Note: the PDK is modified. The flow below ran on ASAP7 with modified .lib files, in which the cells' delays, pin capacitances and power were randomly rescaled. The results are therefore not those of the original ASAP7. The other PDK files (.lef, .gds, wire RC) are unchanged.

## config.mk

```make
export PLATFORM = asap7
export DESIGN_NAME = lsu_mem_stage
export DESIGN_NICKNAME = d
export VERILOG_FILES = /design/src/rtl/lsu_mem_stage.sv
export SDC_FILE = /design/constraint.sdc
export NUM_CORES = 1
export LEC_CHECK = 0
export BC_NLDM_LIB_FILES = /design/modified/asap7sc7p5t_AO_RVT_FF_nldm_211120.lib /design/modified/asap7sc7p5t_INVBUF_RVT_FF_nldm_220122.lib /design/modified/asap7sc7p5t_OA_RVT_FF_nldm_211120.lib /design/modified/asap7sc7p5t_SIMPLE_RVT_FF_nldm_211120.lib /design/modified/asap7sc7p5t_SEQ_RVT_FF_nldm_220123.lib
export BUFFER_PORTS_ARGS = -buffer_cell BUFx3_ASAP7_75t_R
export CORE_UTILIZATION = 55
export CORNER = BC
export DETAILED_ROUTE_END_ITERATION = 7
export GPL_ROUTABILITY_DRIVEN = 1
export PLACE_DENSITY = 0.82
export SYNTH_ARGS = -nofsm -noshare
export SYNTH_HDL_FRONTEND = slang
export SYNTH_SLANG_ARGS = --single-unit
```

## constraint.sdc

```tcl
# times in ps, capacitances in fF
create_clock -name clk -period 600 [get_ports clk]
set_input_delay 0 -clock clk [delete_from_list [all_inputs] [get_ports clk]]
set_output_delay 0 -clock clk [all_outputs]
set_load 2 [all_outputs]
```

## src/rtl/lsu_mem_stage.sv

```systemverilog
// lsu_mem_stage: blocking load/store unit between the ALU and data memory.
// It handles one RISC-V LB/LH/LW/LBU/LHU/SB/SH/SW access at a time. It steers
// byte lanes, checks alignment, extends loads and aborts stuck accesses.
module lsu_mem_stage #(
    parameter int TIMEOUT_CYCLES = 1024
) (
    input  logic        clk,
    input  logic        rst_n,
    // core request side
    input  logic        req_valid,
    output logic        req_ready,
    input  logic [31:0] req_addr,
    input  logic        req_we,
    input  logic [2:0]  req_funct3,
    input  logic [31:0] req_wdata,
    // data memory port
    output logic        mem_valid,
    input  logic        mem_ready,
    output logic [31:0] mem_addr,
    output logic        mem_we,
    output logic [3:0]  mem_be,
    output logic [31:0] mem_wdata,
    input  logic        mem_rvalid,
    input  logic [31:0] mem_rdata,
    // completion side
    output logic        rsp_valid,
    output logic [31:0] rsp_data,
    output logic [1:0]  rsp_err
);

    typedef enum logic [1:0] {IDLE, REQ, WAIT, RESP} state_t;

    localparam logic [1:0]  ERR_OK    = 2'b00;
    localparam logic [1:0]  ERR_ALIGN = 2'b01;
    localparam logic [1:0]  ERR_TMO   = 2'b10;
    localparam logic [1:0]  ERR_ILL   = 2'b11;
    localparam logic [31:0] TMO_LIMIT = 32'(TIMEOUT_CYCLES);

    state_t      state;
    logic        stale;     // a timed-out WAIT still owes us one mem_rvalid
    logic [31:0] tcnt;
    logic [2:0]  f3_q;
    logic [1:0]  off_q;

    logic [1:0]  dec_err;
    logic [3:0]  dec_be;
    logic [31:0] dec_wdata;
    logic [31:0] shifted;
    logic [31:0] load_data;
    logic [31:0] tcnt_inc;
    logic        tmo_hit;

    assign req_ready = (state == IDLE) && !stale;
    assign mem_valid = (state == REQ);
    assign rsp_valid = (state == RESP);

    assign tcnt_inc = tcnt + 32'd1;
    assign tmo_hit  = (TMO_LIMIT != 32'd0) && (tcnt_inc == TMO_LIMIT);

    // Decode the incoming request: lane enables, replicated store data, errors.
    // An illegal encoding takes priority over a misaligned one.
    always_comb begin
        dec_err   = ERR_OK;
        dec_be    = 4'b0000;
        dec_wdata = req_wdata;
        case (req_funct3)
            3'b000, 3'b100: begin
                dec_be    = 4'b0001 << req_addr[1:0];
                dec_wdata = {4{req_wdata[7:0]}};
            end
            3'b001, 3'b101: begin
                dec_be    = 4'b0011 << req_addr[1:0];
                dec_wdata = {2{req_wdata[15:0]}};
                if (req_addr[0]) dec_err = ERR_ALIGN;
            end
            3'b010: begin
                dec_be = 4'b1111;
                if (req_addr[1:0] != 2'b00) dec_err = ERR_ALIGN;
            end
            default: dec_err = ERR_ILL;
        endcase
        // unsigned variants have no store counterpart
        if (req_we && req_funct3[2]) dec_err = ERR_ILL;
    end

    // Bring the addressed bytes down to bit 0, then sign- or zero-extend them.
    always_comb begin
        shifted = mem_rdata >> {off_q, 3'b000};
        case (f3_q)
            3'b000:  load_data = {{24{shifted[7]}}, shifted[7:0]};
            3'b001:  load_data = {{16{shifted[15]}}, shifted[15:0]};
            3'b100:  load_data = {24'd0, shifted[7:0]};
            3'b101:  load_data = {16'd0, shifted[15:0]};
            default: load_data = shifted;
        endcase
    end

    // Main FSM with registered memory fields, response, timeout counter and stale flag.
    always_ff @(posedge clk or negedge rst_n) begin
        if (!rst_n) begin
            state     <= IDLE;
            stale     <= 1'b0;
            tcnt      <= 32'd0;
            f3_q      <= 3'b000;
            off_q     <= 2'b00;
            mem_addr  <= 32'd0;
            mem_we    <= 1'b0;
            mem_be    <= 4'b0000;
            mem_wdata <= 32'd0;
            rsp_data  <= 32'd0;
            rsp_err   <= ERR_OK;
        end else begin
            // A late response to an aborted access is swallowed here.
            if (stale && mem_rvalid) stale <= 1'b0;

            case (state)
                IDLE: begin
                    if (req_valid && req_ready) begin
                        rsp_data <= 32'd0;
                        rsp_err  <= dec_err;
                        if (dec_err != ERR_OK) begin
                            state <= RESP;
                        end else begin
                            mem_addr  <= {req_addr[31:2], 2'b00};
                            mem_we    <= req_we;
                            mem_be    <= dec_be;
                            mem_wdata <= dec_wdata;
                            f3_q      <= req_funct3;
                            off_q     <= req_addr[1:0];
                            tcnt      <= 32'd0;
                            state     <= REQ;
                        end
                    end
                end
                REQ: begin
                    tcnt <= tcnt_inc;
                    // the handshake beats a coincident timeout
                    if (mem_ready) begin
                        state <= WAIT;
                    end else if (tmo_hit) begin
                        rsp_err <= ERR_TMO;
                        state   <= RESP;
                    end
                end
                WAIT: begin
                    tcnt <= tcnt_inc;
                    if (mem_rvalid) begin
                        rsp_data <= mem_we ? 32'd0 : load_data;
                        state    <= RESP;
                    end else if (tmo_hit) begin
                        // memory still owes us a response; drain it before the next access
                        rsp_err <= ERR_TMO;
                        stale   <= 1'b1;
                        state   <= RESP;
                    end
                end
                RESP:    state <= IDLE;
                default: state <= IDLE;
            endcase
        end
    end

endmodule

```

## asap7_excerpts/config.mk

```make
# Excerpt of asap7/config.mk
# The design's config.mk overrides what is set with ?=.
export DONT_USE_CELLS          = *x1p*_ASAP7* *xp*_ASAP7*
export DONT_USE_CELLS          += SDF* ICG*
export PLACE_DENSITY ?= 0.60
export MIN_ROUTING_LAYER       ?= M2
export MIN_CLK_ROUTING_LAYER   ?= M4
export MAX_ROUTING_LAYER       ?= M7
```

## asap7_excerpts/tech.lef

```lef
# Excerpt of asap7/lef/asap7_tech_1x_201209.lef
LAYER M2
  TYPE ROUTING ;
  DIRECTION HORIZONTAL ;
  WIDTH 0.018 ;
  PITCH 0.045 0.036 ;
END M2
LAYER M3
  TYPE ROUTING ;
  DIRECTION VERTICAL ;
  PITCH 0.036 ;
  WIDTH 0.018 ;
END M3
LAYER M4
  TYPE ROUTING ;
  DIRECTION HORIZONTAL ;
  PITCH 0.048 ;
  WIDTH 0.024 ;
END M4
LAYER M5
  TYPE ROUTING ;
  DIRECTION VERTICAL ;
  PITCH 0.048 ;
  WIDTH 0.024 ;
END M5
LAYER M6
  TYPE ROUTING ;
  DIRECTION HORIZONTAL ;
  PITCH 0.064 ;
  WIDTH 0.032 ;
END M6
LAYER M7
  TYPE ROUTING ;
  DIRECTION VERTICAL ;
  PITCH 0.064 ;
  WIDTH 0.032 ;
  TYPE ROUTING ;
  DIRECTION VERTICAL ;
END M7
# Excerpt of asap7/lef/asap7sc7p5t_28_R_1x_220121a.lef
SITE asap7sc7p5t
  CLASS CORE ;
  SIZE 0.054 BY 0.270 ;
END asap7sc7p5t
```

## asap7_excerpts/setRC.tcl

```tcl
# Excerpt of asap7/setRC.tcl
# Resistance in kohm and capacitance in fF, per um of wire. Final timing uses extracted values instead.
set_layer_rc -layer M2 -resistance 4.62311E-02 -capacitance 1.84542E-01
set_layer_rc -layer M3 -resistance 3.63251E-02 -capacitance 1.53955E-01
set_layer_rc -layer M4 -resistance 2.03083E-02 -capacitance 1.89434E-01
set_layer_rc -layer M5 -resistance 1.93005E-02 -capacitance 1.71593E-01
set_layer_rc -layer M6 -resistance 1.18619E-02 -capacitance 1.76146E-01
set_layer_rc -layer M7 -resistance 1.25311E-02 -capacitance 1.47030E-01
set_wire_rc -signal -resistance 3.23151E-02 -capacitance 1.73323E-01
set_wire_rc -clock -resistance 5.13971E-02 -capacitance 1.44549E-01
```

## asap7_excerpts/modified/cells.lib

```liberty
/* Modified .lib (not the original ASAP7 values) */
/* Excerpt of the modified library that the flow read. It holds, for a selection of cell families,
   the type with the most total area after synthesis of the first run. Some cells of the worst setup
   path after layout of the first run are included. Delay tables are given for some arcs of that
   path, cut to the rows and columns near its slews and loads. Where several tables fit an arc's
   edges, the slowest sets its delay; tables that set no delay on this path are left out. Further
   tables are examples, with their first few index points only. All files have the units and
   conditions of the first. Everything else is left out. */
/* /design/modified/asap7sc7p5t_AO_RVT_FF_nldm_211120.lib (modified) */
library (asap7sc7p5t_AO_RVT_FF_nldm_211120) {
  delay_model : table_lookup;
  capacitive_load_unit (1,ff);
  leakage_power_unit : "1pW";
  time_unit : "1ps";
  voltage_unit : "1V";
  nom_voltage : 0.77;
  lu_table_template (delay_template_7x7_x1) {
    variable_1 : input_net_transition;
    variable_2 : total_output_net_capacitance;
  }
  power_lut_template (power_template_7x7_x1) {
    variable_1 : input_transition_time;
    variable_2 : total_output_net_capacitance;
  }
  cell (AO21x1_ASAP7_75t_R) {
    area : 0.08748;
    leakage_power () {
      value : 79.5546;
    }
    pin (Y) {
      direction : output;
      function : "(A1 * A2) + (B)";
      internal_power () {
        related_pin : "B";
        when : "(!A1 * !A2)";
        rise_power (power_template_7x7_x1) {
          index_1 ("5, 10");
          index_2 ("0.72, 1.44");
          values ( \
            "0.159441, 0.166941", \
            "0.151785, 0.157957" \
          );
        }
      }
    }
    pin (A1) {
      direction : input;
      capacitance : 0.688209;
    }
    pin (A2) {
      direction : input;
      capacitance : 0.703932;
    }
    pin (B) {
      direction : input;
      capacitance : 0.704254;
    }
  }
  cell (AO21x2_ASAP7_75t_R) {
    area : 0.10206;
    pin (Y) {
      direction : output;
      function : "(A1 * A2) + (B)";
      timing () {
        related_pin : "A2";
        timing_sense : positive_unate;
        timing_type : combinational;
        cell_fall (delay_template_7x7_x1) {
          index_1 ("5, 10, 20");
          index_2 ("1.44, 2.88");
          values ( \
            "21.9219, 25.16", \
            "23.6603, 26.8993", \
            "27.6508, 30.8462" \
          );
        }
      }
    }
    pin (A1) {
      direction : input;
      capacitance : 0.687795;
    }
    pin (A2) {
      direction : input;
      capacitance : 0.705469;
    }
    pin (B) {
      direction : input;
      capacitance : 0.70575;
    }
  }
}
/* /design/modified/asap7sc7p5t_INVBUF_RVT_FF_nldm_220122.lib (modified) */
library (asap7sc7p5t_INVBUF_RVT_FF_nldm_211120) {
  lu_table_template (delay_template_7x7_x1) {
    variable_1 : input_net_transition;
    variable_2 : total_output_net_capacitance;
  }
  power_lut_template (power_template_7x7_x1) {
    variable_1 : input_transition_time;
    variable_2 : total_output_net_capacitance;
  }
  cell (BUFx2_ASAP7_75t_R) {
    area : 0.0729;
    leakage_power () {
      value : 40.8799;
    }
    pin (Y) {
      direction : output;
      function : "A";
      timing () {
        related_pin : "A";
        timing_sense : positive_unate;
        timing_type : combinational;
        cell_rise (delay_template_7x7_x1) {
          index_1 ("10, 20");
          index_2 ("1.44, 2.88, 5.76");
          values ( \
            "17.825, 20.6856, 25.774", \
            "21.2135, 24.0562, 29.1318" \
          );
        }
      }
    }
    pin (A) {
      direction : input;
      capacitance : 0.496256;
    }
  }
  cell (INVx1_ASAP7_75t_R) {
    area : 0.04374;
    leakage_power () {
      value : 23.8098;
    }
    pin (Y) {
      direction : output;
      function : "!A";
      timing () {
        related_pin : "A";
        timing_sense : negative_unate;
        timing_type : combinational;
        cell_rise (delay_template_7x7_x1) {
          index_1 ("5, 10, 20");
          index_2 ("0.72, 1.44");
          values ( \
            "5.97175, 8.24243", \
            "7.67116, 10.176", \
            "10.0762, 13.4033" \
          );
        }
      }
      internal_power () {
        related_pin : "A";
        rise_power (power_template_7x7_x1) {
          index_1 ("5, 10, 20");
          index_2 ("0.72, 1.44, 2.88");
          values ( \
            "0.12333, 0.127019, 0.130045", \
            "0.118746, 0.120966, 0.123212", \
            "0.120347, 0.121214, 0.121938" \
          );
        }
      }
    }
    pin (A) {
      direction : input;
      capacitance : 0.670042;
    }
  }
}
/* /design/modified/asap7sc7p5t_OA_RVT_FF_nldm_211120.lib (modified) */
library (asap7sc7p5t_OA_RVT_FF_nldm_211120) {
  lu_table_template (delay_template_7x7_x1) {
    variable_1 : input_net_transition;
    variable_2 : total_output_net_capacitance;
  }
  cell (OAI21x1_ASAP7_75t_R) {
    area : 0.11664;
    leakage_power () {
      value : 49.4503;
    }
    pin (Y) {
      direction : output;
      function : "(!A1 * !A2) + (!B)";
    }
    pin (A1) {
      direction : input;
      capacitance : 1.33835;
    }
    pin (A2) {
      direction : input;
      capacitance : 1.16523;
    }
    pin (B) {
      direction : input;
      capacitance : 1.4892;
    }
  }
  cell (OAI22x1_ASAP7_75t_R) {
    area : 0.1458;
    pin (Y) {
      direction : output;
      function : "(!A1 * !A2) + (!B1 * !B2)";
      timing () {
        related_pin : "B1";
        timing_sense : negative_unate;
        timing_type : combinational;
        when : "(A1 * A2 * !B2)";
        cell_rise (delay_template_7x7_x1) {
          index_1 ("10, 20");
          index_2 ("0.72, 1.44");
          values ( \
            "10.3565, 12.2545", \
            "12.4067, 14.509" \
          );
        }
      }
    }
    pin (A1) {
      direction : input;
      capacitance : 1.29345;
    }
    pin (A2) {
      direction : input;
      capacitance : 1.44201;
    }
    pin (B1) {
      direction : input;
      capacitance : 1.19274;
    }
    pin (B2) {
      direction : input;
      capacitance : 1.3492;
    }
  }
}
/* /design/modified/asap7sc7p5t_SIMPLE_RVT_FF_nldm_211120.lib (modified) */
library (asap7sc7p5t_SIMPLE_RVT_FF_nldm_250407) {
  lu_table_template (delay_template_7x7) {
    variable_1 : input_net_transition;
    variable_2 : total_output_net_capacitance;
  }
  cell (AND2x2_ASAP7_75t_R) {
    area : 0.08748;
    cell_leakage_power : 58.4893;
    leakage_power () {
      value : 58.4893;
    }
    pin (Y) {
      direction : output;
      function : "(A * B)";
    }
    pin (A) {
      direction : input;
      capacitance : 0.41849;
    }
    pin (B) {
      direction : input;
      capacitance : 0.426988;
    }
  }
  cell (AND4x2_ASAP7_75t_R) {
    area : 0.11664;
    pin (Y) {
      direction : output;
      function : "(A * B * C * D)";
      timing () {
        related_pin : "C";
        timing_sense : positive_unate;
        timing_type : combinational;
        cell_fall (delay_template_7x7) {
          index_1 ("10, 20");
          index_2 ("1.44, 2.88");
          values ( \
            "10.4612, 11.961", \
            "12.71, 14.2089" \
          );
        }
      }
    }
    pin (A) {
      direction : input;
      capacitance : 0.486068;
    }
    pin (B) {
      direction : input;
      capacitance : 0.454095;
    }
    pin (C) {
      direction : input;
      capacitance : 0.452412;
    }
    pin (D) {
      direction : input;
      capacitance : 0.465533;
    }
  }
  cell (NAND2x1_ASAP7_75t_R) {
    area : 0.08748;
    cell_leakage_power : 64.2601;
    leakage_power () {
      value : 64.2601;
    }
    pin (Y) {
      direction : output;
      function : "(!A) + (!B)";
      timing () {
        related_pin : "A";
        timing_sense : negative_unate;
        timing_type : combinational;
        cell_rise (delay_template_7x7) {
          index_1 ("5, 10");
          index_2 ("0.72, 1.44");
          values ( \
            "7.21209, 9.0742", \
            "8.7364, 10.6096" \
          );
        }
      }
    }
    pin (A) {
      direction : input;
      capacitance : 1.08977;
    }
    pin (B) {
      direction : input;
      capacitance : 1.09136;
    }
  }
  cell (NOR2x1_ASAP7_75t_R) {
    area : 0.08748;
    cell_leakage_power : 36.2396;
    leakage_power () {
      value : 36.2396;
    }
    pin (Y) {
      direction : output;
      function : "(!A * !B)";
      timing () {
        related_pin : "A";
        timing_sense : negative_unate;
        timing_type : combinational;
        cell_rise (delay_template_7x7) {
          index_1 ("5, 10, 20");
          index_2 ("0.72, 1.44");
          values ( \
            "7.07036, 9.03887", \
            "8.34035, 10.3717", \
            "9.97651, 12.3984" \
          );
        }
      }
    }
    pin (A) {
      direction : input;
      capacitance : 1.04586;
    }
    pin (B) {
      direction : input;
      capacitance : 1.06002;
    }
  }
  cell (OR3x1_ASAP7_75t_R) {
    area : 0.08748;
    cell_leakage_power : 61.8857;
    leakage_power () {
      value : 61.8857;
    }
    pin (Y) {
      direction : output;
      function : "(A) + (B) + (C)";
      timing () {
        related_pin : "B";
        timing_sense : positive_unate;
        timing_type : combinational;
        cell_fall (delay_template_7x7) {
          index_1 ("40, 80");
          index_2 ("11.52, 23.04");
          values ( \
            "71.1588, 106.2", \
            "78.9551, 114.177" \
          );
        }
      }
    }
    pin (A) {
      direction : input;
      capacitance : 0.692917;
    }
    pin (B) {
      direction : input;
      capacitance : 0.649978;
    }
    pin (C) {
      direction : input;
      capacitance : 0.685044;
    }
  }
  cell (OR3x2_ASAP7_75t_R) {
    area : 0.10206;
    pin (Y) {
      direction : output;
      function : "(A) + (B) + (C)";
      timing () {
        related_pin : "A";
        timing_sense : positive_unate;
        timing_type : combinational;
        cell_fall (delay_template_7x7) {
          index_1 ("40, 80, 160");
          index_2 ("2.88, 5.76");
          values ( \
            "46.1723, 52.3772", \
            "56.7002, 63.1083", \
            "72.5284, 79.1608" \
          );
        }
      }
    }
    pin (A) {
      direction : input;
      capacitance : 0.693845;
    }
    pin (B) {
      direction : input;
      capacitance : 0.649922;
    }
    pin (C) {
      direction : input;
      capacitance : 0.682012;
    }
  }
  cell (TIEHIx1_ASAP7_75t_R) {
    area : 0.04374;
    cell_leakage_power : 0.657283;
    leakage_power () {
      value : 0.657283;
    }
    pin (H) {
      direction : output;
      function : "1";
    }
  }
  cell (XNOR2x2_ASAP7_75t_R) {
    area : 0.16038;
    cell_leakage_power : 158.996;
    leakage_power () {
      value : 158.996;
    }
    pin (Y) {
      direction : output;
      function : "(A * B) + (!A * !B)";
      timing () {
        related_pin : "A";
        timing_sense : non_unate;
        timing_type : combinational;
        cell_rise (delay_template_7x7) {
          index_1 ("5, 10");
          index_2 ("1.44, 2.88, 5.76");
          values ( \
            "22.8088, 25.303, 29.7809", \
            "24.0798, 26.5799, 31.0532" \
          );
        }
      }
    }
    pin (A) {
      direction : input;
      capacitance : 0.822502;
    }
    pin (B) {
      direction : input;
      capacitance : 0.770898;
    }
  }
}
/* /design/modified/asap7sc7p5t_SEQ_RVT_FF_nldm_220123.lib (modified) */
library (asap7sc7p5t_SEQ_RVT_FF_nldm_220123) {
  lu_table_template (delay_template_7x7) {
    variable_1 : input_net_transition;
    variable_2 : total_output_net_capacitance;
  }
  power_lut_template (passive_power_template_7x1) {
    variable_1 : input_transition_time;
  }
  cell (DFFASRHQNx1_ASAP7_75t_R) {
    area : 0.37908;
    leakage_power () {
      value : 177.324;
    }
    pin (QN) {
      direction : output;
      function : "IQN";
      timing () {
        related_pin : "CLK";
        timing_sense : non_unate;
        timing_type : rising_edge;
        cell_fall (delay_template_7x7) {
          index_1 ("10, 20");
          index_2 ("1.44, 2.88, 5.76");
          values ( \
            "36.101, 41.5333, 49.8154", \
            "38.5056, 43.9452, 52.2278" \
          );
        }
      }
    }
    pin (CLK) {
      direction : input;
      capacitance : 0.477994;
      internal_power () {
        when : "(!D * !RESETN * !SETN * !QN)";
        rise_power (passive_power_template_7x1) {
          index_1 ("5, 10");
          values ( \
            "0.3345, 0.32966" \
          );
        }
      }
    }
    pin (D) {
      direction : input;
      capacitance : 0.592258;
    }
    pin (RESETN) {
      direction : input;
      capacitance : 0.762764;
    }
    pin (SETN) {
      direction : input;
      capacitance : 1.10624;
    }
    ff (IQN,IQNN) {
      clear : "!SETN";
      clocked_on : "CLK";
      next_state : "!D";
      preset : "!RESETN";
    }
  }
}
```

Results with the modified .lib:
Yosys cells after proc, flatten, opt, wreduce, memory -nomap -nowiden
Cells that the tools add are included.
- flip-flop bits (word level): 141
- output and inout bits: 106
- input port bits: 105
- add/sub/neg operators: 1
- muxes and demuxes: 29
- shift operators: 3
- equality and inequality tests: 16
- reduce and logical (&&, ||, !) cells: 20
- bitwise logic cells: 1
- operators with widths (cell ; number):
    $pmux W32 S2 ; 3
    $mux W32 ; 5
    $pmux W32 S4 ; 1
    $add A32 B1 Y32 const B ; 1
    $eq A32 B11 Y1 const B ; 1
    $shr A32 B5 Y32 ; 1
    $mux W2 ; 10
    $eq A3 B3 Y1 const B ; 4
    $pmux W2 S3 ; 2
    $pmux W4 S3 ; 1
    $reduce_and A3 Y1 ; 3
    $ne A2 B2 Y1 const B ; 4
    $pmux W2 S4 ; 1
    $reduce_bool A2 Y1 ; 4
    $eq A3 B1 Y1 const B ; 2
    $logic_not A3 Y1 ; 2
    $mux W1 ; 6
    $reduce_or A2 Y1 ; 3
    $eq A2 B2 Y1 const B ; 2
    $logic_and A1 B1 Y1 ; 4
    $reduce_and A4 Y1 ; 1
    $shl A1 B2 Y4 const A ; 1
    $shl A2 B2 Y4 const A ; 1
    $eq A3 B2 Y1 const B ; 1
    6 further kinds ; 6

Longest topological paths before layout
Gate-level depths: netlist of the first run.
- word-level depth: 8
- mapped depth: 11
- mapped depth without buffers: 8

Worst setup path before layout of the first run
No wires, ideal clock.
- path kind: reg-to-reg
- from: register tcnt[0]
- to: register rsp_err[1]
- path buffers: 1
- setup slack: 269.0 ps
- clock period less this slack: 331.0 ps
- cell stages (with the launch flop): 10
- required time: 587.4 ps
- setup time: 12.6 ps
- arrival time: 318.4 ps
- path through: DFFASRHQNx1 -> OR5x1 -> BUFx6f -> OR4x2 -> OR3x2 -> XNOR2x2 -> AND5x1 -> AND5x2 -> AO32x1 -> OA21x2
- cells in the longest elaborated chain, start to end: 5
- elaborated cells on any way between the ends: 6
- classes of those cells: add/sub (1); eq/ne (1); mux (4)
- RTL lines (item ; RTL line ; text):
    start: declaration ; 41 ; logic [31:0] tcnt;
    start signal: assignment ; 136 ; tcnt <= tcnt_inc;
    start signal: assignment ; 146 ; tcnt <= tcnt_inc;
    $add A32 B1 Y32 (*) ; 57 ; assign tcnt_inc = tcnt + 32'd1;
    $eq A32 B11 Y1 (*) ; 58 ; assign tmo_hit = (TMO_LIMIT != 32'd0) && (tcnt_inc == TMO_LIMIT);
    $mux W2 (*) ; -- ;
    $mux W2 (on tied branches) ; -- ;
    $pmux W2 S3 (*) ; -- ;
    end signal: assignment ; 120 ; rsp_err <= dec_err;
    end: declaration ; 28 ; output logic [1:0] rsp_err
Every way passes the cells marked *; elsewhere a longest branch is shown, timed or not. The select of a mux whose other input is x is not followed.
A chain may end at the register's enable or synchronous reset.

Worst setup path in the final report of the first run
- from: register tcnt[0]
- to: register rsp_err[0]
The elaborated chain is that of the path after synthesis.

Use of the excerpt's cells after synthesis of the first run
- cells by type (cell ; number ; total area (µm²)):
    DFFASRHQNx1 ; 141 ; 53.450
    AO21x1 ; 107 ; 9.360
    INVx1 ; 144 ; 6.299
    AND2x2 ; 66 ; 5.774
    BUFx2 ; 66 ; 4.811
    NAND2x1 ; 45 ; 3.937
    OAI21x1 ; 32 ; 3.732
    OR3x1 ; 27 ; 2.362
    NOR2x1 ; 21 ; 1.837
    OAI22x1 ; 8 ; 1.166
    XNOR2x2 ; 4 ; 0.642
    OR3x2 ; 2 ; 0.204
    AND4x2 ; 1 ; 0.117
    AO21x2 ; 1 ; 0.102
    TIEHIx1 ; 1 ; 0.044
    other types (23) ; 222 ; 24.976
    total ; 888 ; 118.812

Cell delays on the worst setup path of the routed design of the first run
With extracted wires. A load is pins plus wire; the timer also models wire resistance, so a delay can differ from the table's value at that load.
- path kind: reg-to-reg
- clock arrival at the launching flip-flop: 73.7 ps
- arc by arc (cell ; arc ; transitions ; input wire delay (ps) ; slew at the input (ps) ; fanout ; load capacitance (fF) ; cell delay (ps)):
    DFFASRHQNx1 ; CLK -> QN ; rise -> fall ; 0.0 ; 14.2 ; 5 ; 4.87 ; 48.1
    OR5x1 ; A -> Y ; fall -> fall ; 0.3 ; 33.1 ; 10 ; 8.53 ; 71.6
    OR3x1 ; B -> Y ; fall -> fall ; 2.1 ; 69.9 ; 18 ; 17.39 ; 93.8
    OR3x2 ; A -> Y ; fall -> fall ; 1.1 ; 124.5 ; 6 ; 5.66 ; 71.6
    OR3x1 ; C -> Y ; fall -> fall ; 0.4 ; 30.9 ; 1 ; 0.81 ; 31.5
    AO21x2 ; A2 -> Y ; fall -> fall ; 0.1 ; 12.5 ; 3 ; 2.41 ; 26.7
    AND4x2 ; C -> Y ; fall -> fall ; 0.1 ; 14.2 ; 3 ; 1.82 ; 11.8
    AO32x1 ; A1 -> Y ; fall -> fall ; 0.1 ; 5.6 ; 2 ; 1.98 ; 30.2
    OAI22x1 ; B1 -> Y ; fall -> rise ; 0.1 ; 19.6 ; 1 ; 0.66 ; 12.1
    BUFx2 ; A -> Y ; rise -> rise ; 0.1 ; 15.4 ; 1 ; 0.74 ; 18.2
- arrival time: 493.9 ps
- required time: 661.3 ps
- setup slack: 167.3 ps

Results with the modified .lib:
==> summary.md, run 1 <==
| Metric | Value |
|---|---|
| Result of the run | finished with violations |
| Violated checks | negative hold slack |
| Post-synthesis area per instance | 0.134 um^2 |
| Std-Cell Rows | 54 |
| H-tree depth reported by CTS | 4 |
| Post-layout total power | approximately 2.3 mW |
| Period Utilization, post-route | a little over 70% |
| #FFs+latches synth | between 100 and 150 |
| Largest vdd supply drop | 4.39 mV |
| Number of nets still failing antenna checks after routing | 0 |
| Max-slew violation count | 0 |
| Remaining design rule violation count | 0 |
| Final design area excluding fillers | between 150 and 200 um^2 |
| Maximum Capacitance Violations | 0 |
| Overall die width | between 15 and 20 um |
| Most frequent standard cell in the layout excluding fill and tap cells | BUFx2 |
| Proportion of synthesized chip area in sequential cells | between 40 and 50% |
| Largest net degree at the start of global routing | 87 |
| Core occupancy in the finished layout | between 80% and 90% |
| Finished Layout Cells | between 1500 and 2000 |
| Final min period | ~430 ps |
| Critical path, cell by cell | OR5x1 > OR3x1 > OR3x2 > OR3x1 > AO21x2 > AND4x2 > AO32x1 > OAI22x1 > BUFx2 |
| Wire length of the first global-routing pass | between 5000 and 6000 um |
| Top-Level Pins | between 200 and 250 |
| Worst-path maximum fanout | 18 |
| Number of distinct library cell variants in the gate-level netlist after synthesis | 38 |
| Die Area | 279 um^2 |
| Post-route worst setup slack | around 170 ps |
| Filler cell count | around 850 |
| Sink count of the clock tree | around 140 |
| Area overhead of the layout relative to synthesis | 45.3% |
| Syn Std Cell Area | between 100 and 150 um^2 |
| Total GRT Usage | 13.8% |
| Fraction of final layout cells with drive strength greater than 1 | 49.0% |
| Instance area at placement | approximately 140 um^2 |
| Final worst hold slack | -6.92 ps |
| Final Wtd Congestion | a little under 0.6 |
| Data required, critical path | 661 ps |
| Setup repair after global routing missed its margin | no |
| CTS-repair resized insts | 0 |
| Worst setup skew after layout | 4.24 ps |
| Initial standard-cell utilization of the core | between 50% and 60% |
| Final #Nets | approximately 1700 |
| Drt wl/cell | 2.14 um |
| Path type of the worst min-delay path | in2async |
| Clock latency at the later pin of the worst-skew pair | ~75 ps |
| Max stage delay on crit path | 94 ps |
| Main area contributors after synthesis | DFFASRHQNx1 45%, AO21x1 7.9%, INVx1 5.3%, AND2x2 4.9%, BUFx2 4.0% |
| Register-to-register path setup slack | 167 ps |
| Transition time at the pin with the least slew margin | 250 ps |
| CTS tree | built |
| Total length of routed wires | around 3600 um |
| Area of the core | around 210 um^2 |
| Startpoint-to-endpoint class of the critical path | reg2reg |
| Total Negative Setup Slacks | 0 ps |
| Ratio of routed vias to standard cells | between 6 and 7 |
| Overall via count from detail_route | around 11000 |
| Buffers from clock root to sink, at most | 2 |
| Number of synthesis warnings | 1 |
| Worst path arrival time | 494 ps |
| Post-Place Cells | 1278 |
| Remaining global-route overflow | 0 |
| Crit path max-delay family | simple AND/OR/NAND/NOR gates |
| Number of DRC markers after the initial detailed-route iteration | a little over 300 |
| Total setup violations reported at the end of the flow | 0 |
| Total half-perimeter wirelength after legalization and detailed placement | approximately 2000 um |
| # port buffers | approximately 210 |
| Vias in the first global route | around 10000 |
| Top cell by count, worst path | OR3x1 |
| Endpoint type of the worst setup path | register |
| Worst setup timing slack at the placement stage | between 150 and 200 ps |
| Detailed-router iteration count before antenna repair | 4 |
| CP bufs+invs | 1 |
| Yosys top cell by area | DFFASRHQNx1 |
| Critical path launch point type | register |
| Yosys top cell area share | 45.0% |
| Clock slew at the register clock pins of the worst setup and hold paths | between 15 and 20 ps |
| Setup Buffers After CTS | 0 |
| Standby leakage power | roughly 63 nW |
| Power Dens Cells | between 10000 and 15000 nW/um^2 |
| Max_slew headroom | 21.9% |
| Gate count after technology mapping | roughly 890 |
| Hold-fix buffers, CTS | approximately 270 |
| Clock buffer count from CTS | 17 |
| Slowest stage cell, crit path | OR3x1 |
| Most used cells in the layout excluding fill and tap cells | 357 x BUFx2, 210 x BUFx3, 144 x INVx1, 141 x DFFASRHQNx1, 141 x TIEHIx1 |
| Die height | 16.7 um |
| Clock tree root buffer cell | BUFx4 |
| Achievable clock frequency | 2310 MHz |
| Diode count | 0 |
| Final hold violation count | 9 |
-- sequential cells by signal, summed over array words and instances (netlist names) --
signal,count
stale,1
rsp_err,2
tcnt,32
f3_q,3
mem_be,4
mem_wdata,32
mem_we,1
rsp_data,32
state,2
off_q,2
mem_addr,30
-- cell usage after synthesis (all sizes together) --
| cell | instances |
|---|---|
| AO22 | 33 |
| OR4 | 18 |
| OR2 | 26 |
| OA31 | 1 |
| NAND3 | 1 |
| BUF | 70 |
| TIEHI | 1 |
| OA22 | 2 |
| AOI22 | 2 |
| OR5 | 6 |
| OAI22 | 8 |
| AND4 | 3 |
| NOR2 | 21 |
| AO21 | 108 |
| AND3 | 17 |
| DFFASRHQN | 141 |
| INV | 144 |
| AOI21 | 33 |
| OA211 | 30 |
| XNOR2 | 5 |
| AO32 | 10 |
| NAND2 | 45 |
| OA21 | 29 |
| OAI21 | 32 |
| AND5 | 4 |
| AOI221 | 1 |
| NOR3 | 1 |
| AND2 | 66 |
| OR3 | 29 |
| TIELO | 1 |
-- cell families after synthesis --
group	after synthesis	share of synthesized area, %
compound gates	289	26.2
simple gates	237	18.3
buf+inv	214	9.74
flops	141	45.0
xor+xnor	5	0.687
other cells	2	0.0736
-- power breakdown --
part	leakage [nW]	total, mW	switching (mW)	internal [mW]
registers	14.5	0.629	0.106	0.523
logic	46.1	1.29	0.546	0.740
clock network	2.47	0.424	0.149	0.275
-- area by class of cell --
| class | instances | area (um^2) | area share, % |
|---|---|---|---|
| multi-input cells | 531 | 53.7 | 31.1 |
| flip-flops and latches | 141 | 53.5 | 31.0 |
| repair buffers | 567 | 44.5 | 25.8 |
| inverters | 144 | 6.30 | 3.65 |
| tie cells | 143 | 6.25 | 3.62 |
| clock buffers | 20 | 4.32 | 2.50 |
| well taps | 108 | 3.15 | 1.82 |
| clock inverters | 11 | 0.948 | 0.549 |
-- routing by layer --
metal / share of wire, % / GRT usage, % / routed length, um / vias up
M1: - / - / - / 4136
M7: 0 / 0 / 0 / -
M6: 0 / 0 / 0 / 0
M2: 28 / 30.4 / 1010 / 6038
M4: 13 / 4.17 / 474 / 183
M3: 53 / 29.1 / 1910 / 1091
M5: 4.7 / 3.92 / 169 / 0
-- worst register-to-register path, stage delays in order, from the launching register on --
cell,delay (ps)
DFFASRHQNx1,48
OR5x1,72
OR3x1,96
OR3x2,73
OR3x1,32
AO21x2,27
AND4x2,12
AO32x1,30
OAI22x1,12
BUFx2,18
-- final timing paths --
path / startpoint / endpoint / cells after the start
setup / recovery: tcnt[0] / rsp_err[0] / 9
min in group clk: mem_rdata[29] / rsp_data[21] / 6
max in group asynchronous: rst_n / tcnt[13] / 4
setup reg to reg: tcnt[0] / rsp_err[0] / 9
hold / removal: rst_n / mem_addr[26] / 3
hold reg to reg: rsp_data[4] / rsp_data[4] / 1
Note: power is estimated with default switching activity, not from simulation.
==> run 2, diff against run 1 <==
==> constraint.sdc (replaced) <==
# times in ps, capacitances in fF
create_clock -name clk -period 414 [get_ports clk]
set_input_delay 0 -clock clk [delete_from_list [all_inputs] [get_ports clk]]
set_output_delay 0 -clock clk [all_outputs]
set_load 2 [all_outputs]
Results with the modified .lib:
==> run 2 against run 1 <==
The run now ends clean. Hold slack improved by 9.4 ps. Register-to-register slack lost 130 ps. Combinational power increased by 47%. Routed wire length up 2.2%. Worst setup slack worse by 130 ps. Cell area increased by 0.98%. Core utilization up 0.79 points. Clock-buffer cell count grew 3. Sequential share of layout area down 0.30 points. Cell count grew 0.60%. Clock power increased by 64%. Critical path type unchanged. Largest cell class unchanged. Largest power group unchanged. Highest routed layer unchanged.
==> summary.md, run 2 (same netlist as run 1, synthesis figures left out) <==
| Metric | Value |
|---|---|
| CTS tree | built |
| Area overhead of the layout relative to synthesis | 46.7% |
| Portion of total power attributed to combinational logic | approximately 54% |
| Net switching power figure | approximately 1.2 mW |
| Core occupancy in the finished layout | 81.7% |
| Detailed-router iteration count before antenna repair | 4 |
| Max-slew violation count | 0 |
| Transition time at the pin with the least slew margin | 211 ps |
| Worst setup timing slack at the placement stage | 62.7 ps |
| Vias in the first global route | ~10000 |
| Biggest regs | mem_wdata: 32 flops, rsp_data: 32 flops, tcnt: 32 flops |
| Post-route worst setup slack | about 40 ps |
| Clock latency at the later pin of the worst-skew pair | roughly 76 ps |
| Area of the core | between 200 and 250 um^2 |
| H-tree depth reported by CTS | 4 |
| Largest net degree at the start of global routing | 80 |
| Data required, critical path | around 480 ps |
| Final #Nets | ~1700 |
| Clock tree root buffer cell | BUFx4 |
| Total Negative Setup Slacks | 0 ps |
| Critical path launch point type | register |
| Overall via count from detail_route | between 10000 and 15000 |
| Proportion of power drawn by flip-flops and latches | around a quarter |
| Initial standard-cell utilization of the core | 55.7% |
| Number of nets still failing antenna checks after routing | 0 |
| Result of the run | completed |
| # port buffers | around 210 |
| Endpoint type of the worst setup path | register |
| Standby leakage power | ~64 nW |
| Final hold violation count | 0 |
| Final design area excluding fillers | 174 um^2 |
| Remaining design rule violation count | 0 |
| Most used cells in the layout excluding fill and tap cells | 358 x BUFx2, 217 x BUFx3, 144 x INVx1, 141 x DFFASRHQNx1, 141 x TIEHIx1 |
| Finished Layout Cells | between 1500 and 2000 |
| Sink count of the clock tree | 141 |
| Total setup violations reported at the end of the flow | 0 |
| Setup Buffers After CTS | 0 |
| Worst path arrival time | roughly 440 ps |
| Overall die width | roughly 17 um |
| Post-Place Cells | approximately 1300 |
| Clock slew at the register clock pins of the worst setup and hold paths | ~15 ps |
| Diode count | 0 |
| Most frequent standard cell in the layout excluding fill and tap cells | BUFx2 |
| Fraction of final layout cells with drive strength greater than 1 | between 40% and 50% |
| Die height | roughly 17 um |
| Max_slew headroom | 34.1% |
| Buffers from clock root to sink, at most | 2 |
| Instance area at placement | approximately 140 um^2 |
| Std-Cell Rows | 54 |
| Remaining global-route overflow | 0 |
| Internal power contribution | between 2 and 2.5 mW |
| Clock buffer count from CTS | 17 |
| Maximum Capacitance Violations | 0 |
| Total GRT Usage | about 14% |
| Final Wtd Congestion | approximately 0.60 |
| Achievable clock frequency | around 2700 MHz |
| Drt wl/cell | around 2.2 um |
| Power Dens Cells | approximately 20000 nW/um^2 |
| Setup repair after global routing missed its margin | no |
| Largest vdd supply drop | between 7 and 8 mV |
| Total half-perimeter wirelength after legalization and detailed placement | a little over 2000 um |
| Net switching share of the total power | roughly 34% |
| Worst setup skew after layout | about 4.7 ps |
| Relative contribution of the clock network to total power | 20.0% |
| Filler cell count | 823 |
| Die Area | about 280 um^2 |
| Wire length of the first global-routing pass | 5160 um |
| Path type of the worst min-delay path | in2reg |
| Number of DRC markers after the initial detailed-route iteration | about 200 |
| Hold-fix buffers, CTS | roughly 270 |
| Total length of routed wires | 3640 um |
| Worst-path maximum fanout | 9 |
| Period Utilization, post-route | between 90% and 100% |
| Ratio of routed vias to standard cells | roughly 6.9 |
| Final min period | roughly 370 ps |
| Top-Level Pins | 211 |
| Startpoint-to-endpoint class of the critical path | reg2reg |
-- run 2: cell type report --
type | count | area [um^2] | area share (%)
well taps | 108 | 3.15 | 1.81
flip-flops and latches | 141 | 53.5 | 30.7
inverters | 144 | 6.30 | 3.61
clock buffers | 23 | 5.26 | 3.02
clock inverters | 9 | 0.758 | 0.435
tie cells | 143 | 6.25 | 3.59
repair buffers | 576 | 45.4 | 26.0
multi-input cells | 531 | 53.7 | 30.8
-- run 2: worst paths after layout --
path | start | to | slack, ps | depth (start not counted)
setup / recovery | tcnt[0] | rsp_err[1] | 40 | 10
hold reg to reg | rsp_data[1] | rsp_data[1] | 35 | 1
hold / removal | mem_rdata[20] | rsp_data[20] | 2 | 7
min in group asynchronous | rst_n | mem_addr[18] | 7 | 6
max in group asynchronous | rst_n | mem_be[1] | 354 | 7
setup reg to reg | tcnt[0] | rsp_err[1] | 40 | 10
-- run 2: power groups by stage --
stage / Combinational, mW / Sequential [mW] / Clock, mW
after detailed placement: 1.55 / 0.898 / 0
after global routing: 1.94 / 0.906 / 0.710
after CTS: 1.78 / 0.887 / 0.695
final: 1.89 / 0.897 / 0.696
after global placement: 1.54 / 0.895 / 0
after floorplan: 1.13 / 0.854 / 0
-- run 2: routing by layer --
metal	routed length, um	global-route usage [%]
M4	479	4.40
M3	1970	31.5
M7	0	0
M2	1020	29.8
M6	0	0
M5	172	4.01
-- run 2: critical path: stages, from the launching register on --
cell and delay, ps:
DFFASRHQNx1 48, OR5x1 47, BUFx3 28, OR4x2 55, OR3x2 48, XNOR2x2 27
AND5x1 20, AND5x2 22, AO32x1 30, OA21x2 20, BUFx2 15
-- run 2: per-stage QoR --
step | power, mW | hold WS (ps)
after floorplan | 1.98 | -14.5
after global placement | 2.44 | 22.3
after detailed placement | 2.45 | 22.4
after CTS | 3.36 | -29.5
after global routing | 3.56 | 0.223
final | 3.48 | 2.46
==> run 3, diff against run 2 <==
--- a/config.mk
+++ b/config.mk
@@ -11,6 +11,7 @@
 export CORNER = BC
 export DETAILED_ROUTE_END_ITERATION = 7
 export GPL_ROUTABILITY_DRIVEN = 1
+export HOLD_SLACK_MARGIN = 3.0
 export PLACE_DENSITY = 0.82
 export SYNTH_ARGS = -nofsm -noshare
 export SYNTH_HDL_FRONTEND = slang
Results with the modified .lib:
==> run 3 against run 2 <==
Routed wire length is 3.5% higher. Flip-flop and latch count did not move. Hold slack better by 2.7 ps. Maximum frequency shrank 0.55%. Largest cell class unchanged. Combinational power is 2% higher. Largest power group unchanged.
==> summary.md, run 3 (same netlist as run 1, synthesis figures left out) <==
| Metric | Value |
|---|---|
| Result of the run | completed |
| Initial standard-cell utilization of the core | ~56% |
| Top-Level Pins | about 210 |
| Instance area at placement | between 100 and 150 um^2 |
| Startpoint-to-endpoint class of the critical path | reg2reg |
| Post-Place Cells | 1286 |
| Most frequent standard cell in the layout excluding fill and tap cells | BUFx2 |
| Max_slew headroom | between 20% and 30% |
| Clock latency at the later pin of the worst-skew pair | around 75 ps |
| Overall die width | around 17 um |
| Remaining design rule violation count | 0 |
| Largest vdd supply drop | slightly below 8 mV |
| Period Utilization, post-route | around nine tenths |
| Maximum Capacitance Violations | 0 |
| Clock slew at the register clock pins of the worst setup and hold paths | between 15 and 20 ps |
| Worst-path maximum fanout | 9 |
| Remaining global-route overflow | 0 |
| CTS tree | built |
| Clock tree root buffer cell | BUFx4 |
| Endpoint type of the worst setup path | register |
| # port buffers | 208 |
| Area of the core | 213 um^2 |
| Post-layout total power | 3.53 mW |
| Path depth of the worst reg2reg path | 10 |
| Die Area | approximately 280 um^2 |
| Overall via count from detail_route | around 12000 |
| Worst setup timing slack at the placement stage | about 63 ps |
| H-tree depth reported by CTS | 4 |
| Hold Path Stages | 6 |
| Final worst hold slack | 5.19 ps |
| Final design area excluding fillers | 176 um^2 |
| Wire length of the first global-routing pass | 5190 um |
| Setup Buffers After CTS | 0 |
| Buffers from clock root to sink, at most | 2 |
| Path type of the worst min-delay path | in2reg |
| Critical register-to-register path endpoint | rsp_err[1] |
| Largest net degree at the start of global routing | 80 |
| Clock buffer count from CTS | 17 |
| Transition time at the pin with the least slew margin | roughly 240 ps |
| Data required, critical path | approximately 480 ps |
| Fraction of final layout cells with drive strength greater than 1 | about half |
| Power Dens Cells | 20100 nW/um^2 |
| Beginning of the worst hold path | req_addr[13] |
| Destination of the worst hold path | mem_addr[13] |
| Diode count | 0 |
| Total half-perimeter wirelength after legalization and detailed placement | 2030 um |
| Critical path launch point type | register |
| Std-Cell Rows | 54 |
| Max-slew violation count | 0 |
| Drt wl/cell | roughly 2.2 um |
| Total GRT Usage | 14.4% |
| Critical register-to-register path startpoint | tcnt[0] |
| Number of nets still failing antenna checks after routing | 0 |
| Achievable clock frequency | approximately 2700 MHz |
| Area overhead of the layout relative to synthesis | 48.0% |
| Most used cells in the layout excluding fill and tap cells | 380 x BUFx2, 217 x BUFx3, 144 x INVx1, 141 x DFFASRHQNx1, 141 x TIEHIx1 |
| Filler cell count | ~800 |
| Vias in the first global route | just over 10000 |
| Sink count of the clock tree | roughly 140 |
| Finished Layout Cells | 1697 |
| Detailed-router iteration count before antenna repair | 4 |
| Setup repair after global routing missed its margin | no |
| Core occupancy in the finished layout | about 82% |
| Register-to-register path setup slack | ~38 ps |
| Biggest regs | mem_wdata: 32 flops, rsp_data: 32 flops, tcnt: 32 flops |
| Final Wtd Congestion | just under 0.6 |
| Total Negative Setup Slacks | 0 ps |
| Final hold violation count | 0 |
| Ratio of routed vias to standard cells | just under 7 |
| Final min period | approximately 380 ps |
| Standby leakage power | 64.4 nW |
| Total setup violations reported at the end of the flow | 0 |
| Number of DRC markers after the initial detailed-route iteration | ~250 |
| Total length of routed wires | approximately 3800 um |
| Post-route worst setup slack | 38.3 ps |
| Worst path arrival time | ~440 ps |
| Die height | between 15 and 20 um |
| Worst setup skew after layout | around 4.2 ps |
| Final #Nets | between 1500 and 2000 |
run 3: timing repair:
item	CTS	global route
hold buffers	264	115
setup endpoints to repair	0	0
endpoints found under the hold margin	184	212
run 3: routing by layer:
metal  vias to the layer above  wire length, um  GRT usage, %  share of wire [%]
M3                        1194             2020          31.5                 54
M6                           4                3             0              0.080
M2                        6209             1040          29.8                 28
M1                        4197                -             -                  -
M7                           -                7             0               0.19
M5                           6              185          5.13                4.9
M4                         196              501          3.92                 13
run 3: critical path, stage by stage, from the launching register on:
cell and delay (ps):
DFFASRHQNx1 48, OR5x1 47, BUFx3 29, OR4x2 55, OR3x2 48, XNOR2x2 27, AND5x1 20, AND5x2 22
AO32x1 30, OA21x2 20, BUFx2 15
run 3: cell type report:
class                   instances  area [um^2]  share of cell area (%)
clock inverters                 9        0.758                   0.431
well taps                     108         3.15                    1.79
clock buffers                  23         5.26                    2.99
multi-input cells             531         53.7                    30.5
tie cells                     143         6.25                    3.56
flip-flops and latches        141         53.5                    30.4
repair buffers                598         47.0                    26.7
inverters                     144         6.30                    3.58
run 3: worst max-delay path by stage:
stage,from,to,slack (ps),depth (start not counted)
6_report,tcnt[0],rsp_err[1],38,10
5_1_grt,tcnt[0],rsp_err[1],32,9
4_1_cts,tcnt[0],rsp_err[1],44,9
3_5_place_dp,tcnt[0],rsp_err[1],63,8
3_3_place_gp,tcnt[0],rsp_err[1],65,8
2_1_floorplan,tcnt[0],rsp_err[1],83,9
run 3: where the power goes:
group | total (mW) | switching, mW | internal, mW | leakage (nW)
Combinational | 1.93 | 0.829 | 1.10 | 47.0
Clock | 0.699 | 0.217 | 0.483 | 2.81
Sequential | 0.899 | 0.142 | 0.757 | 14.5
